File: src/rtl/serial_sub_pkg.sv
// Shared types and defaults for the bit-serial subtractor.
package serial_sub_pkg;

  localparam int DEFAULT_WIDTH = 4;

  typedef enum logic [1:0] {
    IDLE,
    SHIFT,
    DONE
  } sub_state_t;

endpackage

File: src/rtl/full_subtractor.sv
// Combinational 1-bit full subtractor: d = a - b - bin, bout = borrow out.
module full_subtractor (
  input  logic a,
  input  logic b,
  input  logic bin,
  output logic d,
  output logic bout
);

  assign d    = a ^ b ^ bin;
  assign bout = (~a & b) | (~(a ^ b) & bin);

endmodule

File: src/rtl/serial_subtractor.sv
// Bit-serial A - B, LSB first over WIDTH cycles, one full-subtractor cell
// reused every cycle behind a start/busy/done handshake.
module serial_subtractor
  import serial_sub_pkg::*;
#(
  parameter int WIDTH = DEFAULT_WIDTH
) (
  input  logic             clk,
  input  logic             rst_n,
  input  logic             start,
  input  logic [WIDTH-1:0] a,
  input  logic [WIDTH-1:0] b,
  output logic             busy,
  output logic             done,
  output logic [WIDTH-1:0] diff,
  output logic             borrow_out
);

  localparam int CW = (WIDTH > 1) ? $clog2(WIDTH) : 1;
  localparam logic [CW-1:0] LAST_BIT = CW'(WIDTH - 1);

  sub_state_t       state_q, state_d;
  logic [WIDTH-1:0] sa_q, sa_d;
  logic [WIDTH-1:0] sb_q, sb_d;
  logic [WIDTH-1:0] sr_q, sr_d;
  logic [CW-1:0]    cnt_q, cnt_d;
  logic             borrow_q, borrow_d;
  logic [WIDTH-1:0] diff_q, diff_d;
  logic             borrow_out_q, borrow_out_d;

  logic cell_d;
  logic cell_bout;

  full_subtractor u_cell (
    .a    (sa_q[0]),
    .b    (sb_q[0]),
    .bin  (borrow_q),
    .d    (cell_d),
    .bout (cell_bout)
  );

  always_comb begin
    // NOTE: every output of this block gets a default first so no path leaves a latch.
    state_d      = state_q;
    sa_d         = sa_q;
    sb_d         = sb_q;
    sr_d         = sr_q;
    cnt_d        = cnt_q;
    borrow_d     = borrow_q;
    diff_d       = diff_q;
    borrow_out_d = borrow_out_q;

    case (state_q)
      IDLE: begin
        if (start) begin
          sa_d     = a;
          sb_d     = b;
          sr_d     = '0;
          cnt_d    = '0;
          borrow_d = 1'b0;
          state_d  = SHIFT;
        end
      end
      SHIFT: begin
        sa_d     = sa_q >> 1;
        sb_d     = sb_q >> 1;
        sr_d     = {cell_d, sr_q[WIDTH-1:1]};
        borrow_d = cell_bout;
        cnt_d    = cnt_q + CW'(1);
        if (cnt_q == LAST_BIT) begin
          // Publish on the edge that consumes the MSB, including that bit.
          diff_d       = {cell_d, sr_q[WIDTH-1:1]};
          borrow_out_d = cell_bout;
          state_d      = DONE;
        end
      end
      DONE:    state_d = IDLE;
      default: state_d = IDLE;
    endcase
  end

  // NOTE: state uses non-blocking assignments so every flop samples pre-edge values.
  // NOTE: all registers are small and reset asynchronously to zero.
  always_ff @(posedge clk or negedge rst_n) begin
    if (!rst_n) begin
      state_q      <= IDLE;
      sa_q         <= '0;
      sb_q         <= '0;
      sr_q         <= '0;
      cnt_q        <= '0;
      borrow_q     <= 1'b0;
      diff_q       <= '0;
      borrow_out_q <= 1'b0;
    end else begin
      state_q      <= state_d;
      sa_q         <= sa_d;
      sb_q         <= sb_d;
      sr_q         <= sr_d;
      cnt_q        <= cnt_d;
      borrow_q     <= borrow_d;
      diff_q       <= diff_d;
      borrow_out_q <= borrow_out_d;
    end
  end

  assign busy       = (state_q != IDLE);
  assign done       = (state_q == DONE);
  assign diff       = diff_q;
  assign borrow_out = borrow_out_q;

endmodule
File: config.mk
export PLATFORM = ihp-sg13g2
export DESIGN_NAME = serial_subtractor
export DESIGN_NICKNAME = d
export VERILOG_FILES = /design/src/rtl/serial_sub_pkg.sv /design/src/rtl/full_subtractor.sv /design/src/rtl/serial_subtractor.sv
export SDC_FILE = /design/constraint.sdc
export NUM_CORES = 1
export LEC_CHECK = 0
export BUFFER_PORTS_ARGS = -buffer_cell sg13g2_buf_4
export CAP_MARGIN = 20
export CELL_PAD_IN_SITES_DETAIL_PLACEMENT = 1
export CELL_PAD_IN_SITES_GLOBAL_PLACEMENT = 2
export CORE_MARGIN = 25
export CORE_UTILIZATION = 37
export DETAILED_ROUTE_END_ITERATION = 7
export PLACE_DENSITY_LB_ADDON = 0.1
export SYNTH_ARGS = -nofsm -noshare
export SYNTH_HDL_FRONTEND = slang
export SYNTH_HIERARCHICAL = 1
export SYNTH_SLANG_ARGS = --single-unit
File: constraint.sdc
create_clock -name clk -period 0.9 [get_ports clk]
set_input_delay 0.18 -clock clk [delete_from_list [all_inputs] [get_ports clk]]
set_output_delay 0.18 -clock clk [all_outputs]
set_load 0.005 [all_outputs]
; After elaboration in Yosys (flattened, before gate mapping)
; Index checks and enable logic that the tools add are counted.
[totals]
latch_bits = 0
reg_bits = 22
output_inout_bits = 7
elab_cells = 40
rom_bits = 0
memories = 0
ram_bits = 0
[classes]
n_div = 0
n_eq_ne = 5
mux = 13
shift = 0
bitwise = 7
n_mul = 0
reduce_logical = 6
n_addsub = 1
order_cmp = 0
[op_table]
columns = op, count
row1 = 4-bit one-hot mux with 2 select lines, 3
row2 = 4-bit two-way mux, 3
row3 = 2-bit one-hot mux with 2 select lines, 2
row4 = 2-bit two-way mux, 3
row5 = 2-bit AND reduction, 3
row6 = 2-bit == test (second input constant), 2
row7 = 2-bit inequality test (second input constant), 2
row8 = 2-bit nonzero test, 2
row9 = 2-bit by 1-bit adder with 2-bit output (second input constant), 1
row10 = 1-bit bitwise AND, 2
row11 = 2-bit by 1-bit == test with 1-bit output (second input constant), 1
row12 = 2-bit zero test, 1
row13 = 1-bit inverter, 2
row14 = 1-bit one-hot mux with 2 select lines, 1
row15 = 1-bit XOR, 2
row16 = 1-bit two-way mux, 1
row17 = 1-bit OR, 1

; Depth between registers and ports, before layout
; Gate-level depths: netlist of the first run.
[logic_depth]
word_depth = 5
ltp_mapped = 5

; By module
; The synthesis of the first run kept the hierarchy.
[by_module_without_submodules]
columns = module, n_inst, seq_area_each_um2, cells_per_inst, area_per_inst_um2
row1 = serial_subtractor, 1, 1028.8, 85, 1709.2
row2 = full_subtractor, 1, 0.0, 5, 52.6

; Worst setup path after synthesis of the first run
; No wires, ideal clock.
[synth_timing]
path_kind = register -> register
from = register state_q[0]
to = register borrow_out_q, in the netlist borrow_out
n_path_buf = 1
arrival_ps = 674
setup_slack_ps = 104
path_stages_with_launch = 5
period_less_slack_ps = 796
path_cell_list = dfrbpq_1 -> nor2b_2 -> and2_1 -> buf_8 -> mux2_1
[synth_between]
elab_chain_cells = 2
[synth_lines]
columns = element, line
row1 = "start, declared", serial_subtractor.sv:22  ; sub_state_t state_q, state_d;
row2 = "start signal, assigned", serial_subtractor.sv:95  ; state_q <= state_d;
row3 = 2-bit by 1-bit == test with 1-bit output, serial_subtractor.sv:53  ; case (state_q)
row4 = 2-bit AND reduction (no line), --
row5 = "end signal, assigned", serial_subtractor.sv:102  ; borrow_out_q <= borrow_out_d;
row6 = "end, declared", serial_subtractor.sv:29  ; logic borrow_out_q, borrow_out_d;
; No other way between the ends.
; A chain may end at the register's enable or synchronous reset.

; Worst setup path after layout of the first run
[layout_timing]
from = register state_q[0]
to = output port done
[layout_between]
elab_chain_cells = 1
[layout_lines]
columns = element, line
row1 = 2-bit == test, serial_subtractor.sv:107  ; assign done = (state_q == DONE);
row2 = "end, declared", serial_subtractor.sv:14  ; output logic done,
; No other way between the ends.

==> reports/metrics.cfg, run 1 <==
[status]
status = completed

[flow_run]
drv_cap = 0

[die]
die_area_mm2 = 0.01416
start_util_pct = 40.22
io_pins = 18
die_h_um = 119.0
taps = 0
coreArea_mm2 = 0.004380
die_w_um = 119.0
rows = 17

[critical_path]
r2r_slack_ns = 0.06
reg2reg_to = diff[2]
cp-start-kind = register
path_class = reg2out
crit_path_end = done
reg2reg_from = state_q[0]
worst_setup_path_end_kind = output pin
critPathLaunch = state_q[0]
required_ns = 0.72
cp_max_fo = 4
cp.arrival_ns = 0.69
reg2reg_depth = 4

[final_layout]
design_area_mm2 = 0.002324
drive_above_1_share_pct = 28.36
antennaDiodeCount = 0
nets = 144
final_common_cell = dfrbpq_1
synthToLayoutAreaGrowth_pct = 31.93
fin_cells = 134
most-common-layout-cells = 19 x dfrbpq_1, 17 x buf_4, 16 x buf_1
fillCellCount = 296

[power]
p_per_area_mw_per_mm2 = 1643
seq_power_share_pct = 52.9
ir_worst_vdd_uv = 9935
switching_share_pct = 24.83
power.switching_uw = 948.3
cell_internal_pwr_uw = 2871
power_uw = 3819
power.leakage_uw = 0.1327
p_comb_share_pct = 38.3
p_clk_share_pct = 8.8

[global_routing]
grt-ovfl-total = 0
grt.total_usage_pct = 3.470
antenna_found_initial = 0
grt_pass1_vias = 819
grt_pass1_wl_mm = 5.212
grt_max_degree = 9

[detailed_routing]
drtAntennaViolNets = 0
routed-wl-metal3_mm = 1.424
wl_per_cell_um = 25.90
totalWireLength_mm = 3.470
wl_metal2_mm = 2.046
wl_metal4_um = 0
via_per_inst = 5.493
via_count = 736
drtPass1Iterations = 4
drt_iter0_drc = 49
drc = 0

[yosys]
ys_seq_area_share_pct = 58.39
postSynthAreaPerCell_um2 = 19.58
ys.warnings.count = 4
synth_cell_type_count = 21
syn_inst = 90
synth_nets = 101
ys_seq_elements = 21
syn_area_mm2 = 0.001762

[place]
dp_hpwl_mm = 2.480
place_congestion = 0.4909
dpl.cell_count = 114
io_buffers = 17
placed_cell_area_mm2 = 0.002039

[clock_tree]
cts_made_buffers = 5
clk_latency_ns = 0.20
htreeDepth = 2
cts_tree = done
hold_buffers = 0
root_buffer = buf_2
cts_buffer_depth = 2
clk_pin_slew_worst_paths_ns = 0.07
cts_num_sinks = 21

[sta]
setup_viol = 0
final-hold-violation-count = 0
skew_ns = 0.01125
drv_fanout = 0
timing.slew.headroom_pct = 92.31
period_share_pct = 97.17
min_period_ns = 0.8745
tightest_slew_ns = 0.1928
slew_viol_final = 0
fmax_mhz = 1144
rsz0062_at_grt = true
whs_ns = 0.1325

[hold_path]
hold_class = in2reg

how the worst min path moves through the flow:
stage | from | slack (ns) | endpoint | cells past startpoint
2_1_floorplan | sa_q[3] | 0.27 | sa_q[3] | 2
3_3_place_gp | sa_q[3] | 0.29 | sa_q[3] | 2
3_5_place_dp | sa_q[2] | 0.29 | sa_q[2] | 2
4_1_cts | b[3] | 0.13 | sb_q[3] | 3
5_1_grt | b[3] | 0.12 | sb_q[3] | 3
6_report | a[3] | 0.13 | sa_q[3] | 3
cell usage after synthesis, drive strengths merged:
cell    instances  share of area (%)
a21o            5                3.6
a21oi           1               0.51
a221oi          6                4.9
and2            6                3.1
buf             5                4.3
dfrbpq         21                 58
inv             7                2.2
mux2            6                6.2
nand2           3                1.2
nand2b          3                1.5
nand3           2                1.0
nand3b          1               0.72
nor2            9                3.7
nor2b           2                1.2
nor3            6                3.1
o21ai           4                2.1
or2             1               0.51
xnor2           2                1.6
registers in the layout, summed over array words and instances, names as in the netlist:
| name | count |
|---|---|
| borrow_q | 1 |
| sb_q | 4 |
| cnt_q | 2 |
| state_q | 2 |
| sa_q | 4 |
| sr_q | 3 |
| borrow_out | 1 |
| diff | 4 |
critical path: stages, from the launching register on:
cell      delay, ns
dfrbpq_2       0.21
buf_8          0.08
buf_16         0.07
nor2b_2        0.06
buf_8          0.08
cells by family after synthesis:
logic type | count (synthesis) | synth area share, %
and+or+nand+nor | 33 | 16.17
DFF | 21 | 58.39
AOI/OAI and AO/OA | 16 | 11.12
buffers and inverters | 12 | 6.488
muxes | 6 | 6.179
xor gates and xnor gates | 2 | 1.648
what timing repair did:
action | CTS | global route
resized for setup | 12 | 9
setup buffers | 2 | 10
endpoints found under the hold margin | 0 | 0
pin swaps | 0 | 3
setup endpoints to repair | 2 | 16
power by group through the flow:
stage | logic (uW) | clock network [uW] | registers [uW]
after floorplan | 780 | 0 | 1990
after global placement | 1110 | 0 | 2020
after detailed placement | 1130 | 0 | 2050
after CTS | 1280 | 343 | 2020
after global routing | 1620 | 377 | 2050
final | 1460 | 337 | 2020
final cells by class:
class | count | area (um2) | share of cell area, %
clock buffer | 5 | 45.36 | 1.952
sequential | 21 | 1032 | 44.42
clock inverter | 3 | 16.33 | 0.7026
inverter | 7 | 39.92 | 1.717
multi-input combinational | 57 | 631.4 | 27.17
timing repair buffer | 41 | 558.8 | 24.04
metrics by stage:
stage          worst slack (ns)  setup TNS, ns  util, %
6_report                0.02551              0    53.07
5_1_grt                -0.02150       -0.04544    53.07
4_1_cts                -0.01131       -0.01131    49.67
3_5_place_dp            0.03108              0    46.56
3_3_place_gp            0.07022              0    46.56
2_1_floorplan            0.1042              0        -
metal layers:
| metal | global-route usage [%] | share of wire, % |
|---|---|---|
| Metal3 | 5.615 | 41 |
| Metal4 | 0 | 0 |
| Metal5 | 0 | 0 |
| Metal2 | 8.608 | 59 |
No activity file was read; power rests on OpenSTA's default activity.
==> run 2, diff against run 1 <==
RECOVER_POWER = 50   (was not set)
==> reports/metrics.cfg, run 2 (synthesized netlist as in run 1, its figures left out) <==
[status]
status = completed  ; unchanged

[power]
seq_power_share_pct = 52.9  ; about the same
cell_internal_pwr_uw = 2865  ; was 2871 uW
p_comb_share_pct = 38.2  ; was 38.3%
ir_worst_vdd_uv = 10110  ; was 9935 uV
switching_share_pct = 24.82  ; was 24.83%
power.leakage_uw = 0.1327  ; about the same
p_per_area_mw_per_mm2 = 1646  ; was 1643 mW/mm2
power_uw = 3811  ; was 3819 uW
p_clk_share_pct = 8.8  ; about the same
power.switching_uw = 945.8  ; was 948.3 uW

[clock_tree]
root_buffer = buf_2  ; unchanged
cts_tree = done  ; unchanged
clk_latency_ns = 0.20  ; about the same
cts_buffer_depth = 2  ; unchanged
hold_buffers = 0  ; unchanged
htreeDepth = 2  ; unchanged
cts_made_buffers = 5  ; unchanged
clk_pin_slew_worst_paths_ns = 0.07  ; about the same
cts_num_sinks = 21  ; unchanged

[die]
start_util_pct = 40.22  ; unchanged
die_area_mm2 = 0.01416  ; unchanged
die_w_um = 119.0  ; unchanged
coreArea_mm2 = 0.004380  ; unchanged
die_h_um = 119.0  ; unchanged
io_pins = 18  ; unchanged
rows = 17  ; unchanged
taps = 0  ; unchanged

[global_routing]
grt-ovfl-total = 0  ; unchanged
grt_pass1_vias = 819  ; unchanged
antenna_found_initial = 0  ; unchanged
grt_max_degree = 9  ; unchanged
grt_pass1_wl_mm = 5.212  ; unchanged
grt.total_usage_pct = 3.470  ; unchanged

[critical_path]
r2r_slack_ns = 0.06  ; about the same
cp.arrival_ns = 0.69  ; about the same
cp_max_fo = 4  ; unchanged
worst_setup_path_end_kind = output pin  ; unchanged
cp-start-kind = register  ; unchanged
path_class = reg2out  ; unchanged
required_ns = 0.72  ; about the same

[final_layout]
final_common_cell = dfrbpq_1  ; unchanged
synthToLayoutAreaGrowth_pct = 31.41  ; was 31.93%
antennaDiodeCount = 0  ; unchanged
drive_above_1_share_pct = 26.12  ; was 28.36%
nets = 144  ; unchanged
final_util_pct = 52.86  ; was 53.07%
most-common-layout-cells = 19 x dfrbpq_1, 18 x buf_1, 15 x buf_4  ; was 19 x dfrbpq_1, 17 x buf_4, 16 x buf_1
fin_cells = 134  ; unchanged

[detailed_routing]
via_per_inst = 5.478  ; was 5.493
wl_metal4_um = 0  ; unchanged
routed-wl-metal3_mm = 1.412  ; was 1.424 mm
drtPass1Iterations = 4  ; unchanged
totalWireLength_mm = 3.460  ; was 3.470 mm
drtAntennaViolNets = 0  ; unchanged
drt_iter0_drc = 43  ; was 49
drc = 0  ; unchanged
via_count = 734  ; was 736
wl_per_cell_um = 25.82  ; was 25.90 um
wl_metal2_mm = 2.048  ; was 2.046 mm

[sta]
slew_viol_final = 0  ; unchanged
period_share_pct = 97.08  ; was 97.17%
timing.slew.headroom_pct = 90.17  ; was 92.31%
rsz0062_at_grt = true  ; unchanged
tightest_slew_ns = 0.2464  ; was 0.1928 ns
fmax_mhz = 1145  ; was 1144 MHz
final-hold-violation-count = 0  ; unchanged
skew_ns = 0.01130  ; was 0.01125 ns
drv_fanout = 0  ; unchanged
whs_ns = 0.1325  ; unchanged
setup_viol = 0  ; unchanged
setup_tns_ns = 0  ; unchanged
min_period_ns = 0.8737  ; was 0.8745 ns

[hold_path]
hold_class = in2reg  ; unchanged

[place]
dp_hpwl_mm = 2.480  ; unchanged
place_congestion = 0.4909  ; unchanged
io_buffers = 17  ; unchanged
dpl.cell_count = 114  ; unchanged

[flow_run]
drv_cap = 0  ; unchanged

-- run 2: changes by cell type in the layout (fill, tap and decap cells not counted) --
cell | previous run | this run
dlygate4sd2_1 | 0 | 1
buf_4 | 17 | 15
buf_2 | 6 | 5
buf_1 | 16 | 18
-- run 2: repair_timing --
action / 4_1_cts / 5_1_grt
pin swaps: 0 / 3
gates resized for setup: 12 / 9
setup endpoints to repair: 2 / 16
setup buffers: 2 / 10
-- run 2: critical path, cell delays in order, from the launching register on --
cell and delay (ns):
dfrbpq_2 0.21, buf_8 0.08, buf_16 0.07, nor2b_2 0.06, buf_8 0.08
-- run 2: layout make-up --
| class | count | area, um2 |
|---|---|---|
| fillers | 298 | 2065 |
| flip-flops and latches | 21 | 1032 |
| multi-input cells | 57 | 631.4 |
| repair buffers | 41 | 549.8 |
| clock buffers | 5 | 45.36 |
| inverters | 7 | 39.92 |
| clock inverters | 3 | 16.33 |
-- run 2: power groups by stage --
stage	Clock, uW	Sequential, uW	Combinational [uW]
2_1_floorplan	0	1990	780
3_3_place_gp	0	2020	1110
3_5_place_dp	0	2050	1130
4_1_cts	343	2020	1280
5_1_grt	377	2050	1610
6_report	337	2020	1460
-- run 2: layer usage --
metal / vias up / track usage (%) / share of wire [%]
Metal5: - / 0 / 0
Metal4: 0 / 0 / 0
Metal3: 0 / 5.615 / 41
Metal2: 321 / 8.608 / 59
Metal1: 413 / - / -
-- run 2: worst paths after layout --
kind                                  from       end  cells past startpoint
worst min-delay path                  a[3]   sa_q[3]                      3
worst max-delay path            state_q[0]      done                      4
worst max register to register  state_q[0]   diff[2]                      4
min in group asynchronous            rst_n   sr_q[3]                      1
max in group asynchronous            rst_n  cnt_q[1]                      2
worst min register to register     sb_q[3]   sb_q[3]                      2
-- run 2: through the flow --
stage / area [um2] / setup WS [ns]
2_1_floorplan: 1762 / 0.1042
3_3_place_gp: 2039 / 0.07022
3_5_place_dp: 2039 / 0.03108
4_1_cts: 2175 / -0.01131
5_1_grt: 2315 / -0.02150
6_report: 2315 / 0.02627
==> run 3, diff against run 2 <==
clock period = 1 ns   (was 0.9 ns; I/O delays follow)
==> reports/metrics.cfg, run 3 (synthesized netlist as in run 1, its figures left out) <==
[status]
status = completed  ; unchanged

[detailed_routing]
via_per_inst = 5.908  ; was 5.478
wl_metal2_mm = 1.787  ; was 2.048 mm
routed-wl-metal3_mm = 1.432  ; was 1.412 mm
via_count = 709  ; was 734
drtPass1Iterations = 4  ; unchanged
totalWireLength_mm = 3.241  ; was 3.460 mm
drtAntennaViolNets = 0  ; unchanged
drc = 0  ; unchanged
wl_per_cell_um = 27.01  ; was 25.82 um
wl_metal4_um = 21  ; was 0 um
drt_iter0_drc = 32  ; was 43

[die]
taps = 0  ; unchanged
start_util_pct = 40.22  ; unchanged
coreArea_mm2 = 0.004380  ; unchanged
die_h_um = 119.0  ; unchanged
die_w_um = 119.0  ; unchanged
die_area_mm2 = 0.01416  ; unchanged
rows = 17  ; unchanged
io_pins = 18  ; unchanged

[sta]
timing.slew.headroom_pct = 90.81  ; was 90.17%
tightest_slew_ns = 0.2304  ; was 0.2464 ns
whs_ns = 0.1602  ; was 0.1325 ns
fmax_mhz = 1080
setup_tns_ns = 0  ; unchanged
skew_ns = 0.01195  ; was 0.01130 ns
min_period_ns = 0.9262
setup_viol = 0  ; unchanged
period_share_pct = 92.62
drv_fanout = 0  ; unchanged
final-hold-violation-count = 0  ; unchanged
slew_viol_final = 0  ; unchanged
setup_slack_ns = 0.07383  ; was 0.02627 ns
rsz0062_at_grt = false  ; was true

[final_layout]
antennaDiodeCount = 0  ; unchanged
synthToLayoutAreaGrowth_pct = 18.23  ; was 31.41%
most-common-layout-cells = 19 x dfrbpq_1, 13 x buf_4, 10 x inv_1  ; was 19 x dfrbpq_1, 18 x buf_1, 15 x buf_4
final_common_cell = dfrbpq_1  ; unchanged
design_area_mm2 = 0.002083  ; was 0.002315 mm2
nets = 130  ; was 144
drive_above_1_share_pct = 20.00  ; was 26.12%

[hold_path]
hold_class = in2reg  ; unchanged

[global_routing]
grt.total_usage_pct = 3.441  ; was 3.470%
grt-ovfl-total = 0  ; unchanged
grt_pass1_vias = 789  ; was 819
grt_pass1_wl_mm = 5.184  ; was 5.212 mm
grt_max_degree = 9  ; unchanged
antenna_found_initial = 0  ; unchanged

[clock_tree]
clk_pin_slew_worst_paths_ns = 0.08  ; was 0.07 ns
cts_tree = done  ; unchanged
cts_num_sinks = 21  ; unchanged
cts_made_buffers = 5  ; unchanged
htreeDepth = 2  ; unchanged
clk_latency_ns = 0.20  ; about the same
cts_buffer_depth = 2  ; unchanged
root_buffer = buf_2  ; unchanged

[critical_path]
path_class = reg2out  ; unchanged
required_ns = 0.80  ; was 0.72 ns
cp_max_fo = 8  ; was 4
worst_setup_path_end_kind = output pin  ; unchanged
cp.arrival_ns = 0.73  ; was 0.69 ns
cp-start-kind = register  ; unchanged

[place]
dp_worst_setup_slack_ns = 0.07520  ; was 0.03108 ns
io_buffers = 17  ; unchanged
dp_hpwl_mm = 2.472  ; was 2.480 mm
place_congestion = 0.4936  ; was 0.4909
placed_cell_area_mm2 = 0.002005  ; was 0.002039 mm2

[flow_run]
drv_cap = 0  ; unchanged

[power]
p_per_area_mw_per_mm2 = 1490  ; was 1646 mW/mm2
ir_worst_vdd_uv = 4644  ; was 10,110 uV
power.leakage_uw = 0.1442  ; was 0.1327 uW

[run 3: cell types whose count changed in the layout (fill, tap and decap cells not counted), sizes merged]
cell	before	now
buf	45	29
dlygate4sd2	1	3
[run 3: worst max-delay path, cell delays in order, from the launching register on]
cell,delay [ns]
dfrbpq_2,0.24
buf_8,0.09
nor2b_1,0.10
buf_4,0.10
[run 3: layout make-up]
cell class	instances	area, um2
clock buffers	5	45.36
clock inverters	3	16.33
fillers	298	2297
inverters	7	38.10
multi-input cells	57	618.7
flip-flops and latches	21	1032
repair buffers	27	332.0
[run 3: report_power, final]
group	switching [uW]	internal (uW)
clock network	192	109
registers	167	1660
logic	415	560
total	774	2330
[run 3: what timing repair did]
action / in CTS / in global routing
setup endpoints to repair: 1 / 4
hold buffers: 0 / 0
resized for setup: 2 / 3
setup buffers: 1 / 0
[run 3: final timing paths]
| kind | from | to | slack (ns) | cells past startpoint |
|---|---|---|---|---|
| worst max-delay path | state_q[1] | done | 0.07 | 3 |
| worst min-delay path | b[3] | sb_q[3] | 0.16 | 3 |
| worst max register to register | state_q[1] | diff[1] | 0.10 | 4 |
| worst min register to register | sa_q[3] | sa_q[3] | 0.31 | 2 |
| max in group asynchronous | rst_n | state_q[0] | 0.40 | 2 |
| min in group asynchronous | rst_n | state_q[1] | 0.29 | 1 |
[run 3: metrics by stage]
stage / total power, uW / std cells / util, %
after floorplan: 2495 / 90 / -
after global placement: 2787 / 111 / 45.77
after detailed placement: 2823 / 111 / 45.77
after CTS: 3134 / 120 / 47.43
after global routing: 3311 / 120 / 47.56
final: 3104 / 120 / 47.56
[run 3: metal layers]
| metal | track usage (%) | vias to the layer above | share of wire (%) |
|---|---|---|---|
| Metal1 | - | 383 | - |
| Metal2 | 8.674 | 322 | 55 |
| Metal3 | 5.462 | 4 | 44 |
| Metal4 | 0 | 0 | 0.65 |
| Metal5 | 0 | - | 0 |
